### config.mk
export PLATFORM = asap7
export DESIGN_NAME = reg_piso_tx
export DESIGN_NICKNAME = d
export VERILOG_FILES = /design/src/rtl/reg_piso_tx.sv
export SDC_FILE = /design/constraint.sdc
export NUM_CORES = 1
export LEC_CHECK = 0
export ABC_CLOCK_PERIOD_IN_PS = 390
export BUFFER_PORTS_ARGS = -buffer_cell BUFx2_ASAP7_75t_R
export CORE_MARGIN = 2
export CORE_UTILIZATION = 40
export CORNER = WC
export CTS_BUF_LIST = BUFx4_ASAP7_75t_R
export DETAILED_ROUTE_END_ITERATION = 10
export PLACE_DENSITY = 0.73
export RECOVER_POWER = 100
export SYNTH_ARGS = -nofsm -noshare
export SYNTH_HDL_FRONTEND = slang
export SYNTH_SLANG_ARGS = --single-unit
### constraint.sdc
# times in ps, capacitances in fF
create_clock -name clk -period 390 [get_ports clk]
set_input_delay 117 -clock clk [delete_from_list [all_inputs] [get_ports clk]]
set_output_delay 117 -clock clk [all_outputs]
set_load 5 [all_outputs]
### src/rtl/reg_piso_tx.sv
// reg_piso_tx: parallel-in serial-out transmitter with load and per-bit valid/ready handshakes.
module reg_piso_tx #(
    parameter int MAX_WIDTH = 8,
    parameter bit LSB_FIRST = 1'b1
) (
    input  logic                                 clk,
    input  logic                                 rst,
    input  logic                                 en,
    input  logic                                 load_valid,
    output logic                                 load_ready,
    input  logic [MAX_WIDTH-1:0]                 d,
    output logic                                 sout,
    output logic                                 sout_valid,
    input  logic                                 sout_ready,
    output logic                                 busy,
    output logic                                 done,
    output logic [$clog2(MAX_WIDTH+1)-1:0]       bit_cnt
);
    localparam int CW = $clog2(MAX_WIDTH+1);
    typedef enum logic [1:0] {IDLE, SHIFT, DONE} state_t;
    state_t state, state_n;
    logic [MAX_WIDTH-1:0] shreg, shreg_n;
    logic [CW-1:0] cnt_n;
    logic ready_q, done_q, out_bit;
    // ready/done are held in registers and masked by en so a disabled block never advertises either
    assign load_ready = ready_q & en;
    assign done = done_q & en;
    assign out_bit = LSB_FIRST ? shreg_n[0] : shreg_n[MAX_WIDTH-1];
    always_comb begin
        state_n = state;
        shreg_n = shreg;
        cnt_n = bit_cnt;
        case (state)
            IDLE: if (load_valid && load_ready) begin
                shreg_n = d;
                cnt_n = CW'(MAX_WIDTH);
                state_n = SHIFT;
            end
            SHIFT: if (sout_valid && sout_ready && en) begin
                shreg_n = LSB_FIRST ? shreg >> 1 : shreg << 1;
                cnt_n = bit_cnt - CW'(1);
                state_n = (bit_cnt == CW'(1)) ? DONE : SHIFT;
            end
            DONE: state_n = IDLE;
            default: state_n = IDLE;
        endcase
    end
    always_ff @(posedge clk or negedge rst) begin
        if (!rst) begin
            state <= IDLE;
            shreg <= '0;
            bit_cnt <= '0;
            sout <= 1'b0;
            sout_valid <= 1'b0;
            busy <= 1'b0;
            ready_q <= 1'b0;
            done_q <= 1'b0;
        end else if (en) begin
            state <= state_n;
            shreg <= shreg_n;
            bit_cnt <= cnt_n;
            sout_valid <= (state_n == SHIFT);
            sout <= (state_n == SHIFT) & out_bit;
            busy <= (state_n != IDLE);
            ready_q <= (state_n == IDLE);
            done_q <= (state_n == DONE);
        end
    end
endmodule

==> results.yml, run 1 <==
synth:
  yosys.area.top_type: "DFFASRHQNx1"
  synth_cell_type_count: 25
  synth_cells: 90
  ys_top_cells_by_area: "DFFASRHQNx1, AND2x2, AO221x1"
  ys_ff_latch: 17
  synth-seq-area-share_pct: 48.73
  ys.flop_type: "DFFASRHQNx1"
  syn_area_um2: 13.22
  ys_async_sr_fraction_pct: 100.0
  synth.top_cell.area_share_pct: 48.73
  yosys_warnings: 1
  syn_area_per_cell_um2: 0.1469
  synth_common_cells: "INVx1, DFFASRHQNx1, AND2x2"
  synth_most_common_cell: "INVx1"
power:
  p_seq_share_pct: 39.3
  p_sw_mw: 0.06366
  p_sw_share_pct: 36.67
  p_per_area_nw_per_um2: 10090
  leakage_nw: 157.0
  power.internal_mw: 0.1098
  power_mw: 0.1736
  p_comb_share_pct: 45.2
  ir_drop_v: 0.004902
  p_clk_share_pct: 15.4
global_route:
  grt_max_degree: 18
  grt_pass1_vias: 900
  globalRouteTotalUtil_pct: 3.424
  gr-total-overflow: 0
  grt_first_pass_wirelength_um: 427
worst_setup_path:
  worst-r2r-setup-slack_ps: 26
  worstPathRequired_ps: 273
  start_kind: "register"
  cp.arrival_ps: 264
  worst-path-max-fanout: 10
  cp-end-kind: "output pin"
  r2r-start: "done_q$_DFFE_PN0P_"
  reg2reg_to: "bit_cnt[2]$_DFFE_PN0P_"
  reg2reg_depth: 5
  critical_path_class: "reg -> out"
sta:
  rsz0062_at_grt: "no"
  fin_setup_tns_ps: 0
  setup_viol: 0
  maxSlewHeadroom_pct: 63.10
  hold_viol: 0
  report.final.slew_viol_count: 0
  fin_crit_sh_pct: 97.78
  max_freq_mhz: 2622
  post-route-min-period_ps: 381.3
  skew_ps: 4.072
  worst_pin_slew_ps: 118.1
placement:
  gp_congestion: 0.5053
  portBuffers: 21
  hpwl_um: 198.7
routing:
  wl_per_cell_um: 1.477
  drc: 0
  drt-initial-drc-count: 32
  ant_nets: 0
  dr.pass1.iters: 2
  via_count: 960
  avgViaCountPerCell: 5.455
  wl_um: 260
layout:
  fill_cells: 183
  num_antenna_cells: 0
  multi_input_area_um2: 5.336
  fin_nets: 150
  layout-drive-gt1-share_pct: 40.44
  synthToLayoutAreaGrowth_pct: 30.10
  register_area_um2: 6.444
clock_network:
  clk_pin_slew_ps: 30
  clk_latency_ps: 73
  cts_buffer_depth: 2
  holdBufCountCts: 0
  cts-root-buf: "BUFx4"
  cts_tree: "built"
  cts.sinks: 17
  htree_levels: 1
  cts_buffers: 3
die:
  rows: 20
  fp.dieH_um: 9.749
  dieArea_um2: 95.04
  fp.dieW_um: 9.749
  start_util_pct: 43.19
  io_pins: 22
  core-area_um2: 30.62
run_status:
  status: "finished, final reports clean"
worst_hold_path:
  hold_path_class: "in -> async"
flow_run:
  max_cap_viol_count: 0
## logic make-up (layout without fill, tap and decap cells)
family	after synthesis	after routing	share of synthesized area, %
flops	17	17	48.73
xor+xnor	1	1	1.213
simple gates	28	28	20.40
buf+inv	23	53	10.14
compound gates	20	20	19.18
other cells	1	17	0.3308
## registers in the layout, summed over array words and instances, names as in the netlist
signal   flops
busy         1
state        1
ready_q      1
shreg        8
done_q       1
bit_cnt      4
sout         1
## routing by layer
metal | part of all wire (%) | GRT usage [%] | up-vias | routed length (um)
M1 | - | - | 376 | -
M4 | 9.2 | 1.498 | 13 | 24
M2 | 44 | 8.031 | 520 | 114
M7 | 0 | 0 | - | 0
M6 | 0 | 0 | 0 | 0
M3 | 40 | 5.545 | 51 | 105
M5 | 5.8 | 1.853 | 0 | 15
## area by class of cell
type	instances	area share [%]
sequential	17	37.46
inverter	20	5.339
clock buffer	4	2.373
tap	40	6.780
multi-input combinational	49	31.02
tie	17	4.322
timing repair buffer	29	12.71
## placed cells by master, fill, tap and decap left out, types with 2 or more instances in the layout
cell type,count
BUFx4,4
AO21x1,4
TIEHIx1,17
BUFx2,26
OA21x2,2
BUFx3,2
OAI21x1,3
AND5x1,2
DFFASRHQNx1,17
AO221x1,7
INVx1,18
AND3x1,4
NAND2x1,2
AND4x1,2
AND2x2,13
## worst max-delay path by stage
stage / start / endpoint / depth (start not counted)
finish: state[0]$_DFFE_PN0P_ / sout_valid / 2
global route: bit_cnt[2]$_DFFE_PN0P_ / bit_cnt[2] / 2
CTS: state[0]$_DFFE_PN0P_ / sout_valid / 2
detailed placement: en / bit_cnt[2]$_DFFE_PN0P_ / 5
global placement: en / bit_cnt[2]$_DFFE_PN0P_ / 5
floorplan: en / sout$_DFFE_PN0P_ / 7
## stage by stage
stage / utilization (%) / cells / worst slack (ps) / hold slack [ps] / instance area (um^2)
4_1_cts: 55.95 / 175 / 0.2797 / 55.17 / 17.13
3_5_place_dp: 53.86 / 168 / 1.641 / 85.40 / 16.49
2_1_floorplan: - / 106 / 13.55 / 79.52 / 13.92
3_3_place_gp: 53.86 / 168 / 7.406 / 82.99 / 16.49
5_1_grt: 56.19 / 176 / 0.4796 / 54.79 / 17.20
6_report: 56.19 / 176 / 8.651 / 54.10 / 17.20
## power groups by stage
| stage | Clock, mW | Combinational (mW) | Sequential, mW |
|---|---|---|---|
| after global routing | 0.0288 | 0.0823 | 0.0692 |
| after floorplan | 0 | 0.0626 | 0.0687 |
| final | 0.0268 | 0.0785 | 0.0682 |
| after global placement | 0 | 0.0741 | 0.0700 |
| after CTS | 0.0273 | 0.0779 | 0.0684 |
| after detailed placement | 0 | 0.0749 | 0.0699 |
## critical path: stages (launching register included)
cell         delay [ps]
DFFASRHQNx1         110
INVx3                38
BUFx4f               42
## what timing repair did
item / CTS / global route
setup endpoints to repair: 3 / 3
resized for setup: 1 / 3
setup buffers: 3 / 1
No activity file was read; power rests on OpenSTA's default activity.
==> run 2: changes to the inputs <==
BUFFER_PORTS_ARGS = default   (was -buffer_cell BUFx2_ASAP7_75t_R)
DONT_BUFFER_PORTS = 1   (was default)
PLACE_DENSITY = default   (was 0.73)
==> run 2 against run 1 <==
Effect of this change: final cell count shrank 14%; global-route usage is essentially flat; critical path depth is the same; clock power is essentially flat; power shrank 7.0%.
==> results.yml, run 2 (synthesis results as in run 1) <==
run_status:
  status: "finished, final reports clean"
flow_run:
  max_cap_viol_count: 0
die:
  fp.dieH_um: 9.749
  core-area_um2: 30.62
  rows: 20
  fp.dieW_um: 9.749
  io_pins: 22
  dieArea_um2: 95.04
  start_util_pct: 43.19
layout:
  top_regs: "shreg: 8 flops, bit_cnt: 4 flops"
  largest_register_ffs: 8
  fill_cells: 166
  design_area_um2: 15.25
  top_register: "shreg"
  stdcell_count: 151
  final_common_cell: "INVx1"
  fin_nets: 125
  final_cell_mix: "INVx1, DFFASRHQNx1, TIEHIx1, AND2x2, AO221x1"
  synthToLayoutAreaGrowth_pct: 15.33
  num_antenna_cells: 0
  layout-drive-gt1-share_pct: 25.23
placement:
  dp_slack_ps: 40.63
  dp.cells: 146
  gp_congestion: 0.4963
  placed_area_um2: 14.87
  hpwl_um: 207.7
  portBuffers: 0
worst_setup_path:
  worst-path-max-fanout: 10
  worstPathRequired_ps: 273
  cp-end-kind: "output pin"
  cp.arrival_ps: 264
  critical_path_class: "reg -> out"
  start_kind: "register"
  slowest_delay_ps: 110
  slowest_stage: "DFFASRHQNx1"
  crit_chain: "INVx3, BUFx3"
clock_network:
  cts_buffers: 3
  clk_pin_slew_ps: 30
  holdBufCountCts: 0
  clk_latency_ps: 72
  htree_levels: 1
  cts_buffer_depth: 2
  cts-root-buf: "BUFx4"
  cts.sinks: 17
  cts_tree: "built"
global_route:
  gr-total-overflow: 0
  grt_first_pass_wirelength_um: 412
  grt_pass1_vias: 810
  grt_max_degree: 18
  globalRouteTotalUtil_pct: 3.417
sta:
  maxSlewHeadroom_pct: 65.86
  fin_crit_sh_pct: 97.78
  final.setup.worst_slack_ps: 8.673
  report.final.slew_viol_count: 0
  fin_setup_tns_ps: 0
  setup_viol: 0
  max_freq_mhz: 2622
  hold_viol: 0
  skew_ps: 3.824
  worst_pin_slew_ps: 109.3
  rsz0062_at_grt: "no"
  post-route-min-period_ps: 381.3
power:
  leakage_nw: 125.7
  ir_drop_v: 0.005535
  p_clk_share_pct: 16.5
  p_sw_share_pct: 37.06
  p_sw_mw: 0.05983
  power.internal_mw: 0.1015
  p_comb_share_pct: 41.1
  p_seq_share_pct: 42.4
  p_per_area_nw_per_um2: 10590
routing:
  avgViaCountPerCell: 5.848
  ant_nets: 0
  wl_um: 257
  drc: 0
  dr.pass1.iters: 4
  drt-initial-drc-count: 41
  wl_per_cell_um: 1.702
  via_count: 883
worst_hold_path:
  hold_path_class: "in -> async"
[run 2: cell types whose count changed in the layout (fill, tap and decap cells not counted)]
cell,change
BUFx4f,-1
INVx1,+1
BUFx3,-1
NAND2x1,+1
BUFx2,-23
INVx2,-1
NAND2x2,-1
[run 2: cell type report]
| class | count | area (um^2) | area share, % |
|---|---|---|---|
| flip-flops and latches | 17 | 6.444 | 42.26 |
| multi-input cells | 49 | 5.278 | 34.61 |
| well taps | 40 | 1.166 | 7.648 |
| inverters | 20 | 0.9040 | 5.927 |
| tie cells | 17 | 0.7436 | 4.876 |
| clock buffers | 4 | 0.4082 | 2.677 |
| repair buffers | 4 | 0.3062 | 2.008 |
[run 2: worst paths after layout]
path,to,depth (start not counted),slack [ps],start
min reg2reg,busy$_DFFE_PN0P_,1,85,busy$_DFFE_PN0P_
min,done_q$_DFFE_PN0P_,0,7,rst
max,sout_valid,2,9,state[0]$_DFFE_PN0P_
min in group clk,busy$_DFFE_PN0P_,1,29,en
max reg2reg,sout$_DFFE_PN0P_,5,26,done_q$_DFFE_PN0P_
max in group asynchronous,done_q$_DFFE_PN0P_,0,366,rst
[run 2: through the flow]
stage / util (%) / power (mW) / hold slack (ps)
detailed placement: 48.57 / 0.1364 / 84.81
global route: 49.81 / 0.1683 / 3.861
finish: 49.81 / 0.1614 / 6.934
floorplan: - / 0.1313 / 79.52
CTS: 49.90 / 0.1628 / 6.354
global placement: 48.57 / 0.1356 / 82.46
[run 2: worst max-delay path: cells and delay by family (launching register included)]
family	cells	cell delay (ps)
flip-flops	1	110
buffers and inverters	2	81
[run 2: repair_timing]
item	4_1_cts	5_1_grt
gates resized for setup	0	1
endpoints found under the hold margin	0	0
setup endpoints to repair	0	2
setup buffers	0	1
[run 2: layer usage]
layer	wire length (um)	global-route usage, %	vias up
M1	-	-	326
M2	88	6.601	478
M3	119	6.297	57
M4	27	1.706	22
M5	21	2.233	0
M6	0	0	0
M7	0	0	-
[run 2: power by group through the flow]
stage / registers (mW) / clock network [mW] / logic, mW
floorplan: 0.0687 / 0 / 0.0626
global placement: 0.0692 / 0 / 0.0663
detailed placement: 0.0694 / 0 / 0.0670
CTS: 0.0687 / 0.0270 / 0.0671
global route: 0.0694 / 0.0285 / 0.0703
finish: 0.0685 / 0.0266 / 0.0663
==> run 3: changes to the inputs <==
SETUP_SLACK_MARGIN = 30.0   (was default)
==> run 3 against run 2 <==
Effect of this change: core utilization up 2.0 points; flip-flop and latch count unchanged; via count up 5.0%; combinational power up 13%; clock-buffer cell count down 1; clock skew about the same; critical path depth unchanged.
==> results.yml, run 3 (synthesis results as in run 1) <==
layout:
  largest_register_ffs: 8
  final_cell_mix: "INVx1, DFFASRHQNx1, TIEHIx1, AND2x2, BUFx2"
  layout-drive-gt1-share_pct: 30.77
  final_common_cell: "INVx1"
  synthToLayoutAreaGrowth_pct: 19.85
  top_register: "shreg"
  top_regs: "shreg: 8 flops, bit_cnt: 4 flops"
  num_antenna_cells: 0
  final_util_pct: 51.76
  fin_nets: 131
routing:
  wl_um: 271
  wl_per_cell_um: 1.726
  ant_nets: 0
  via_count: 927
  drc: 0
  dr.pass1.iters: 4
  avgViaCountPerCell: 5.904
  drt-initial-drc-count: 43
sta:
  hold_slack_ps: 5.765
  maxSlewHeadroom_pct: 64.94
  fin_crit_sh_pct: 94.17
  hold_viol: 0
  fin_setup_tns_ps: 0
  max_freq_mhz: 2723
  rsz0062_at_grt: "yes"
  post-route-min-period_ps: 367.3
  setup_viol: 0
  final.setup.worst_slack_ps: 22.75
  skew_ps: 3.818
  report.final.slew_viol_count: 0
  worst_pin_slew_ps: 112.2
clock_network:
  clk_pin_slew_ps: 31
  clk_latency_ps: 73
  cts-root-buf: "BUFx4"
  cts_tree: "built"
  cts_buffers: 3
  htree_levels: 1
  cts.sinks: 17
  cts_buffer_depth: 2
power:
  p_per_area_nw_per_um2: 10490
  ir_drop_v: 0.005181
  leakage_nw: 135.9
  power_mw: 0.1663
global_route:
  grt_max_degree: 18
  globalRouteTotalUtil_pct: 3.532
  gr-usage-m2_pct: 6.889
  grt_first_pass_wirelength_um: 430
  grt.m3_usage_pct: 6.328
  gr-total-overflow: 0
  m4_usage_pct: 1.914
  grt_pass1_vias: 874
  grt_most_used_layer: "M2"
worst_setup_path:
  worstPathRequired_ps: 273
  critical_path_class: "reg -> out"
  worst-path-max-fanout: 3
  cp-end-kind: "output pin"
  cp.arrival_ps: 250
  start_kind: "register"
die:
  dieArea_um2: 95.04
  rows: 20
  fp.dieH_um: 9.749
  io_pins: 22
  fp.dieW_um: 9.749
  start_util_pct: 43.19
  core-area_um2: 30.62
placement:
  hpwl_um: 199.8
  dp_slack_ps: 32.04
  gp_congestion: 0.4986
  portBuffers: 0
run_status:
  status: "finished, final reports clean"
worst_hold_path:
  hold_path_class: "in -> async"
flow_run:
  max_cap_viol_count: 0
## run 3: cell count changes in the layout (fill, tap and decap cells not counted)
cell / delta
AND2x4: +1
BUFx4: -1
BUFx6f: +1
BUFx2: +5
INVx2: +1
NAND2x1: -1
AND2x2: -1
OR4x2: +1
NAND2x2: +1
OR4x1: -1
## run 3: final timing paths
kind / startpoint / endpoint / slack [ps] / depth (start not counted)
worst max-delay path: done_q$_DFFE_PN0P_ / done / 23 / 2
worst min-delay path: rst / shreg[4]$_DFFE_PN0P_ / 6 / 0
worst max register to register: done_q$_DFFE_PN0P_ / sout$_DFFE_PN0P_ / 26 / 5
worst min register to register: busy$_DFFE_PN0P_ / busy$_DFFE_PN0P_ / 83 / 1
max in group asynchronous: rst / shreg[1]$_DFFE_PN0P_ / 366 / 0
min in group clk: en / busy$_DFFE_PN0P_ / 30 / 1
## run 3: what timing repair did
item / CTS / global route
setup endpoints to repair: 6 / 11
hold buffers: 0 / 0
pin swaps: 0 / 1
resized for setup: 8 / 5
cloned: 0 / 0
setup buffers: 8 / 1
## run 3: cell type report
cell class,count,area (um^2)
tie,17,0.7436
fill,164,14.77
sequential,17,6.444
multi-input combinational,49,5.409
clock inverter,1,0.05832
timing repair buffer,10,0.8165
inverter,20,0.9040
clock buffer,3,0.3062
tap,40,1.166
## run 3: metal layers
metal  wire (um)  vias to the layer above
M4            27                       18
M6             0                        0
M5            23                        0
M2           101                      510
M3           118                       61
M7             0                        -
M1             -                      338
## run 3: metrics by stage
step,area [um^2],std cells
2_1_floorplan,14.04,106
3_3_place_gp,14.73,144
3_5_place_dp,14.73,144
4_1_cts,15.91,156
5_1_grt,15.85,157
6_report,15.85,157
## run 3: power breakdown
part / leakage, nW / switching [mW] / internal [mW] / total, mW
Combinational: 91.9 / 0.0423 / 0.0326 / 0.0750
Clock: 5.66 / 0.0129 / 0.0114 / 0.0243
Sequential: 38.3 / 0.00765 / 0.0593 / 0.0670
## run 3: worst max-delay path, cell delays in order (launching register included)
cell and delay, ps:
DFFASRHQNx1 104, INVx1 25, AND2x2 48
